[src/rtl/wb_port_arbiter_pkg.sv]
// Shared types for the register-file writeback port arbiter: register/word
// types, arbiter FSM state encoding and the default starvation limit.
package wb_port_arbiter_pkg;

    typedef logic [4:0]  rvga_reg;
    typedef logic [31:0] rvga_word;

    typedef enum logic [1:0] {
        WBARB_IDLE  = 2'd0,
        WBARB_WAIT  = 2'd1,
        WBARB_FORCE = 2'd2
    } rvga_wbarb_state_e;

    localparam int RVGA_WB_STARVE_LIMIT = 4;

    // x0 is hardwired to zero, so a write to it is never performed.
    function automatic logic rd_writes(input rvga_reg rd);
        return (rd != 5'd0);
    endfunction

endpackage

[src/rtl/wb_port_arbiter_if.sv]
// Writeback arbiter bus: pipeline writeback, aux valid/ready request and the
// registered register-file write port.
interface wb_port_arbiter_if;
    import wb_port_arbiter_pkg::*;

    rvga_reg  pipe_rd;
    rvga_word pipe_data;
    logic     pipe_w_v;
    logic     aux_v;
    rvga_reg  aux_rd;
    rvga_word aux_data;
    logic     aux_ready;
    logic     pipe_stall;
    rvga_reg  writeback_rfetch_rd;
    rvga_word writeback_rfetch_rd_data;
    logic     writeback_rfetch_rd_w_v;

    modport master (
        output pipe_rd, pipe_data, pipe_w_v, aux_v, aux_rd, aux_data,
        input  aux_ready, pipe_stall,
        input  writeback_rfetch_rd, writeback_rfetch_rd_data, writeback_rfetch_rd_w_v
    );

    modport slave (
        input  pipe_rd, pipe_data, pipe_w_v, aux_v, aux_rd, aux_data,
        output aux_ready, pipe_stall,
        output writeback_rfetch_rd, writeback_rfetch_rd_data, writeback_rfetch_rd_w_v
    );

endinterface

[src/rtl/wb_port_arbiter_starve_ctr.sv]
// Starvation FSM for the aux requester: counts consecutive blocked cycles and
// forces a one-cycle pipeline stall so the pending aux write can drain.
module wb_arb_starve_ctr
    import wb_port_arbiter_pkg::*;
#(
    parameter int STARVE_LIMIT = RVGA_WB_STARVE_LIMIT,
    parameter int CNT_W        = 4
) (
    input  logic clk,
    input  logic rst,
    input  logic aux_v,
    input  logic aux_ready,
    output logic pipe_stall
);

    rvga_wbarb_state_e state_q, state_d;
    logic [CNT_W-1:0]  cnt_q, cnt_d;
    logic              stall_q;
    logic              blocked_s;

    // Next-state and wait-counter logic.
    always_comb begin
        state_d   = state_q;
        cnt_d     = cnt_q;
        blocked_s = aux_v && !aux_ready;
        case (state_q)
            WBARB_IDLE: begin
                if (blocked_s && (STARVE_LIMIT == 1)) begin
                    state_d = WBARB_FORCE;
                    cnt_d   = {CNT_W{1'b0}};
                end else if (blocked_s) begin
                    state_d = WBARB_WAIT;
                    cnt_d   = CNT_W'(1);
                end else begin
                    state_d = WBARB_IDLE;
                    cnt_d   = {CNT_W{1'b0}};
                end
            end
            WBARB_WAIT: begin
                if (!blocked_s) begin
                    state_d = WBARB_IDLE;
                    cnt_d   = {CNT_W{1'b0}};
                end else if (cnt_q >= CNT_W'(STARVE_LIMIT - 1)) begin
                    // Counter holds its saturated value through FORCE.
                    state_d = WBARB_FORCE;
                    cnt_d   = cnt_q;
                end else begin
                    state_d = WBARB_WAIT;
                    cnt_d   = cnt_q + CNT_W'(1);
                end
            end
            WBARB_FORCE: begin
                state_d = WBARB_IDLE;
                cnt_d   = {CNT_W{1'b0}};
            end
            default: begin
                state_d = WBARB_IDLE;
                cnt_d   = {CNT_W{1'b0}};
            end
        endcase
    end

    // State, counter and registered stall output.
    always_ff @(posedge clk) begin
        if (rst) begin
            state_q <= WBARB_IDLE;
            cnt_q   <= {CNT_W{1'b0}};
            stall_q <= 1'b0;
        end else begin
            state_q <= state_d;
            cnt_q   <= cnt_d;
            stall_q <= (state_d == WBARB_FORCE);
        end
    end

    assign pipe_stall = stall_q;

endmodule

[src/rtl/wb_port_arbiter.sv]
// Register-file write port arbiter: pipeline writeback has priority, aux
// requester is force-granted after STARVE_LIMIT blocked cycles.
// Optional WB_ARB_PERF_EN adds 32-bit pipe/aux/force event counters.
module wb_port_arbiter
    import wb_port_arbiter_pkg::*;
#(
    parameter int STARVE_LIMIT = RVGA_WB_STARVE_LIMIT,
    parameter int CNT_W        = 4
) (
    input  logic                 clk,
    input  logic                 rst,
`ifdef WB_ARB_PERF_EN
    output logic [31:0]          perf_pipe_wr,
    output logic [31:0]          perf_aux_wr,
    output logic [31:0]          perf_force,
`endif
    wb_port_arbiter_if.slave     bus
);

    logic     pipe_stall_s;
    logic     pipe_req_s;
    logic     aux_ready_s;
    rvga_reg  rd_q, rd_d;
    rvga_word data_q, data_d;
    logic     w_v_q, w_v_d;

    wb_arb_starve_ctr #(
        .STARVE_LIMIT (STARVE_LIMIT),
        .CNT_W        (CNT_W)
    ) u_starve_ctr (
        .clk        (clk),
        .rst        (rst),
        .aux_v      (bus.aux_v),
        .aux_ready  (aux_ready_s),
        .pipe_stall (pipe_stall_s)
    );

    // Request qualification; pipe_stall is high exactly while in FORCE.
    always_comb begin
        pipe_req_s  = bus.pipe_w_v && !pipe_stall_s && rd_writes(bus.pipe_rd);
        aux_ready_s = bus.aux_v && (pipe_stall_s || !pipe_req_s);
    end

    // Write-port select; an idle cycle keeps rd/data and drops the enable.
    always_comb begin
        rd_d   = rd_q;
        data_d = data_q;
        w_v_d  = 1'b0;
        if (pipe_req_s) begin
            rd_d   = bus.pipe_rd;
            data_d = bus.pipe_data;
            w_v_d  = 1'b1;
        end else if (aux_ready_s) begin
            rd_d   = bus.aux_rd;
            data_d = bus.aux_data;
            w_v_d  = rd_writes(bus.aux_rd);
        end else begin
            w_v_d  = 1'b0;
        end
    end

    // Register-file write port registers.
    always_ff @(posedge clk) begin
        if (rst) begin
            rd_q   <= 5'd0;
            data_q <= 32'd0;
            w_v_q  <= 1'b0;
        end else begin
            rd_q   <= rd_d;
            data_q <= data_d;
            w_v_q  <= w_v_d;
        end
    end

    assign bus.aux_ready                = aux_ready_s;
    assign bus.pipe_stall               = pipe_stall_s;
    assign bus.writeback_rfetch_rd      = rd_q;
    assign bus.writeback_rfetch_rd_data = data_q;
    assign bus.writeback_rfetch_rd_w_v  = w_v_q;

`ifdef WB_ARB_PERF_EN
    logic [31:0] perf_pipe_q, perf_pipe_d;
    logic [31:0] perf_aux_q,  perf_aux_d;
    logic [31:0] perf_force_q, perf_force_d;

    // Event counters; each FORCE visit lasts one cycle so a stall cycle is an entry.
    always_comb begin
        perf_pipe_d  = perf_pipe_q  + (pipe_req_s   ? 32'd1 : 32'd0);
        perf_aux_d   = perf_aux_q   + (aux_ready_s  ? 32'd1 : 32'd0);
        perf_force_d = perf_force_q + (pipe_stall_s ? 32'd1 : 32'd0);
    end

    // Performance counter registers.
    always_ff @(posedge clk) begin
        if (rst) begin
            perf_pipe_q  <= 32'd0;
            perf_aux_q   <= 32'd0;
            perf_force_q <= 32'd0;
        end else begin
            perf_pipe_q  <= perf_pipe_d;
            perf_aux_q   <= perf_aux_d;
            perf_force_q <= perf_force_d;
        end
    end

    assign perf_pipe_wr = perf_pipe_q;
    assign perf_aux_wr  = perf_aux_q;
    assign perf_force   = perf_force_q;
`endif

endmodule

[src/flat_wrapper.sv]
// flat-port wrapper written by rule: the top's interface ports become plain ports
module wb_port_arbiter_flat import wb_port_arbiter_pkg::*;
#(
    parameter int STARVE_LIMIT = RVGA_WB_STARVE_LIMIT,
    parameter int CNT_W        = 4
)
  (clk, rst, bus_pipe_rd, bus_pipe_data, bus_pipe_w_v, bus_aux_v, bus_aux_rd, bus_aux_data, bus_aux_ready, bus_pipe_stall, bus_writeback_rfetch_rd, bus_writeback_rfetch_rd_data, bus_writeback_rfetch_rd_w_v);
  wb_port_arbiter_if bus_i ();
  input  logic clk;
  input  logic rst;
  input wire logic [$bits(bus_i.pipe_rd)-1:0] bus_pipe_rd;
  input wire logic [$bits(bus_i.pipe_data)-1:0] bus_pipe_data;
  input wire logic [$bits(bus_i.pipe_w_v)-1:0] bus_pipe_w_v;
  input wire logic [$bits(bus_i.aux_v)-1:0] bus_aux_v;
  input wire logic [$bits(bus_i.aux_rd)-1:0] bus_aux_rd;
  input wire logic [$bits(bus_i.aux_data)-1:0] bus_aux_data;
  output wire logic [$bits(bus_i.aux_ready)-1:0] bus_aux_ready;
  output wire logic [$bits(bus_i.pipe_stall)-1:0] bus_pipe_stall;
  output wire logic [$bits(bus_i.writeback_rfetch_rd)-1:0] bus_writeback_rfetch_rd;
  output wire logic [$bits(bus_i.writeback_rfetch_rd_data)-1:0] bus_writeback_rfetch_rd_data;
  output wire logic [$bits(bus_i.writeback_rfetch_rd_w_v)-1:0] bus_writeback_rfetch_rd_w_v;
  assign bus_i.pipe_rd = bus_pipe_rd;
  assign bus_i.pipe_data = bus_pipe_data;
  assign bus_i.pipe_w_v = bus_pipe_w_v;
  assign bus_i.aux_v = bus_aux_v;
  assign bus_i.aux_rd = bus_aux_rd;
  assign bus_i.aux_data = bus_aux_data;
  assign bus_aux_ready = bus_i.aux_ready;
  assign bus_pipe_stall = bus_i.pipe_stall;
  assign bus_writeback_rfetch_rd = bus_i.writeback_rfetch_rd;
  assign bus_writeback_rfetch_rd_data = bus_i.writeback_rfetch_rd_data;
  assign bus_writeback_rfetch_rd_w_v = bus_i.writeback_rfetch_rd_w_v;
  wb_port_arbiter #(.STARVE_LIMIT(STARVE_LIMIT), .CNT_W(CNT_W)) u_core (.clk(clk), .rst(rst), .bus(bus_i));
endmodule
[config.mk]
export PLATFORM = asap7
export DESIGN_NAME = wb_port_arbiter_flat
export DESIGN_NICKNAME = d
export VERILOG_FILES = /design/src/rtl/wb_port_arbiter_pkg.sv /design/src/rtl/wb_port_arbiter_if.sv /design/src/rtl/wb_port_arbiter_starve_ctr.sv /design/src/rtl/wb_port_arbiter.sv /design/src/flat_wrapper.sv
export SDC_FILE = /design/constraint.sdc
export NUM_CORES = 1
export LEC_CHECK = 0
export ABC_AREA = 1
export BUFFER_PORTS_ARGS = -buffer_cell BUFx2_ASAP7_75t_R
export CORE_MARGIN = 1
export CORE_UTILIZATION = 56
export CORNER = BC
export CTS_BUF_LIST = BUFx4_ASAP7_75t_R
export DETAILED_ROUTE_END_ITERATION = 10
export PLACE_DENSITY_LB_ADDON = 0.08
export SLEW_MARGIN = 15
export SYNTH_ARGS = -nofsm -noshare
export SYNTH_HDL_FRONTEND = slang
export SYNTH_SLANG_ARGS = --single-unit
[constraint.sdc]
# times in ps, capacitances in fF
create_clock -name clk -period 490 [get_ports clk]
set_input_delay 73.5 -clock clk [delete_from_list [all_inputs] [get_ports clk]]
set_output_delay 73.5 -clock clk [all_outputs]
set_load 5 [all_outputs]
==> impl_metrics.env <==
export IMPL_wirelength_um=832
export IMPL_num_vias=3139
export IMPL_fmax_mhz=3470
export IMPL_critPathLaunch="bus_pipe_rd[1]"
export IMPL_drive_above_1_share_pct=31.0
export IMPL_avgViaCountPerCell=6.25
export IMPL_core_um2=67.8
export IMPL_finalCritPeriodShare_pct=58.7
export IMPL_reg2reg_depth=5
export IMPL_m4_usage_pct=3.99
export IMPL_synthesis_nets=414
export IMPL_hp_class="input pin to register"
export IMPL_hold_depth=3
export IMPL_worst_pin_slew_ps=198
export IMPL_die_x_um=10.4
export IMPL_grt_pass1_vias=3204
export IMPL_cts_setup_buffers=0
export IMPL_startpoint_type="input pin"
export IMPL_p_seq_share_pct=46.4
export IMPL_yosys_register_bits=44
export IMPL_tns_ps=0
export IMPL_dpl_instance_area_um2=48.4
export IMPL_comb_power_share_pct=30.5
export IMPL_yosysSeqAreaShare_pct=32.4
export IMPL_clk_pin_slew_ps=20
export IMPL_busiest_layer="M2"
export IMPL_end_kind="register"
export IMPL_post_cts_resized=0
export IMPL_slowest_stage="AOI21x1"
export IMPL_overflow=0
export IMPL_drt_iter0_markers=68
export IMPL_track_usage_pct=9.66
export IMPL_outcome="completed"
export IMPL_crit_arrival_ps=318
export IMPL_dr_pass1_iters=2
export IMPL_drtAntennaViolNets=0
export IMPL_grt_setup_unrepaired="false"
export IMPL_reg2reg_from="u_core.u_starve_ctr.state_q[1]"
export IMPL_yosys_warnings=1
export IMPL_cts_tree="done"
export IMPL_power_frac_clock_pct=23.1
export IMPL_die_height_um=10.4
export IMPL_setup_slack_ps=202
export IMPL_antenna_cells=0
export IMPL_hold_ws_ps=43.0
export IMPL_fin_nets=519
export IMPL_cts_hold_buffers=0
export IMPL_period_needed_ps=288
export IMPL_switching_share_pct=34.5
export IMPL_dp_slack_ps=159
export IMPL_intPower_w=0.000206
export IMPL_grt_max_degree=40
export IMPL_power_density_nw_per_um2=6420
export IMPL_fill_cells=406
export IMPL_drv_cap=0
export IMPL_place_congestion=0.524
export IMPL_hold_viol_final=0
export IMPL_power_switching_w=0.000109
export IMPL_avgSynthCellArea_um2=0.118
export IMPL_cts_sinks=44
export IMPL_max_slew_margin_pct=38.1
export IMPL_required_ps=520
export IMPL_io_pins=118
export IMPL_use_m2_pct=19.7
export IMPL_drc=0
export IMPL_htreeDepth=2
export IMPL_final_area_um2=49.1
export IMPL_start_util_pct=58.4
export IMPL_insertion_delay_ps=42
export IMPL_cts_buffers=5
export IMPL_root_buffer="BUFx4"
export IMPL_path_class="input pin to register"
export IMPL_clockBufferDepth=2
export IMPL_use_m3_pct=18.9
export IMPL_synth_area_um2=39.6
export IMPL_fp_dieArea_um2=108
export IMPL_path_max_fanout=36
export IMPL_cp_cell_sequence="BUFx2 > NOR2x1 > NAND3x2 > BUFx3 > AOI21x1 > BUFx3 > NAND2x1 > AOI21x1"
export IMPL_dp_hpwl_um=637
export IMPL_worstHoldStart="bus_pipe_data[7]"
export IMPL_vdd_drop_max_mv=1.67
export IMPL_grt_pass1_wl_um=1370
export IMPL_ys_types=17
export IMPL_port_buffer_count=117
export IMPL_drv_slew=0
export IMPL_wire_per_inst_um=1.66
export IMPL_leakage_nw=26.7
export IMPL_cpPeakStageDelay_ps=73
export IMPL_area_growth_pct=23.9
export IMPL_final_setup_viol_count=0
export IMPL_rows=30
export IMPL_synthCells=336
export IMPL_fin_skew_ps=1.98
## sequential cells by signal, indices dropped and copies added, names as in the netlist
name / cells
u_core.u_starve_ctr.cnt_q: 4
u_core.bus.writeback_rfetch_rd_w_v: 1
u_core.bus.writeback_rfetch_rd_data: 32
u_core.bus.writeback_rfetch_rd: 5
u_core.u_starve_ctr.state_q: 2
## cell families after synthesis
kind of cell	share of synthesized area, %
compound gates	34.4
xor+xnor	0.405
buf+inv	10.7
flops	32.4
simple gates	22.1
## power groups by stage
stage	Clock [W]	Combinational, W	Sequential (W)
2_1_floorplan	0	0.0000669	0.000151
3_3_place_gp	0	0.0000955	0.000151
3_5_place_dp	0	0.0000961	0.000151
4_1_cts	0.0000737	0.0000964	0.000146
5_1_grt	0.0000766	0.000100	0.000146
6_report	0.0000727	0.0000961	0.000146
## cell usage after synthesis
library cell | n | area [µm²]
AOI21x1 | 109 | 12.7
NAND2x1 | 76 | 6.65
INVx1 | 53 | 2.32
DFFHQNx1 | 44 | 12.8
BUFx2 | 15 | 1.09
NOR2x1 | 11 | 0.962
BUFx3 | 7 | 0.612
OAI21x1 | 5 | 0.583
AND3x1 | 3 | 0.262
OA21x2 | 3 | 0.306
AND2x2 | 2 | 0.175
AND4x1 | 2 | 0.204
OR4x1 | 2 | 0.204
BUFx6f | 1 | 0.146
INVx3 | 1 | 0.0729
NAND3x2 | 1 | 0.292
XOR2x2 | 1 | 0.160
## stage by stage
| step | instances | power [W] | utilization [%] |
|---|---|---|---|
| 3_3_place_gp | 494 | 0.000247 | 71.3 |
| 4_1_cts | 502 | 0.000316 | 72.4 |
| 6_report | 502 | 0.000315 | 72.4 |
| 2_1_floorplan | 336 | 0.000218 | - |
| 3_5_place_dp | 494 | 0.000247 | 71.3 |
| 5_1_grt | 502 | 0.000323 | 72.4 |
## critical path, delay by kind of cell
| kind | cells | cell delay [ps] |
|---|---|---|
| AND/OR/NAND/NOR | 3 | 39 |
| AO/OA/AOI/OAI | 2 | 83 |
| buffers and inverters | 3 | 106 |
## final timing paths
check	slack [ps]	to
hold reg to reg	46	u_core.u_starve_ctr.cnt_q[0]
setup reg to reg	273	u_core.bus.writeback_rfetch_rd_data[23]
setup / recovery	202	u_core.bus.writeback_rfetch_rd_data[23]
hold / removal	43	u_core.bus.writeback_rfetch_rd_data[7]
## per-layer routing
layer	vias to the layer above	wire length [µm]
M1	1268	-
M2	1598	293
M3	207	386
M4	66	87
M5	0	64
M6	0	0
M7	-	0
## placed cells by master (no fill, tap or decap)
| cell | synthesis | routed |
|---|---|---|
| AND4x1 | 2 | 2 |
| BUFx3 | 7 | 4 |
| AOI21x1 | 109 | 109 |
| OR4x1 | 2 | 2 |
| INVx2 | 0 | 2 |
| NOR2x1 | 11 | 11 |
| INVx3 | 1 | 2 |
| AND3x1 | 3 | 3 |
| AND2x2 | 2 | 2 |
| DFFHQNx1 | 44 | 44 |
| OA21x2 | 3 | 3 |
| BUFx2 | 15 | 117 |
| INVx1 | 53 | 53 |
| OAI21x1 | 5 | 5 |
| XOR2x2 | 1 | 1 |
| NAND2x1 | 76 | 76 |
| NAND3x2 | 1 | 1 |
| BUFx4 | 0 | 5 |
## area by class of cell
type | count | area, µm² | share of cell area [%]
clock buffers | 5 | 0.510 | 1.04
repair buffers | 121 | 8.88 | 18.1
well taps | 60 | 1.75 | 3.57
flip-flops and latches | 44 | 12.8 | 26.2
multi-input cells | 215 | 22.5 | 45.9
clock inverters | 3 | 0.190 | 0.386
inverters | 54 | 2.39 | 4.87
No activity file was read; power rests on OpenSTA's default activity.
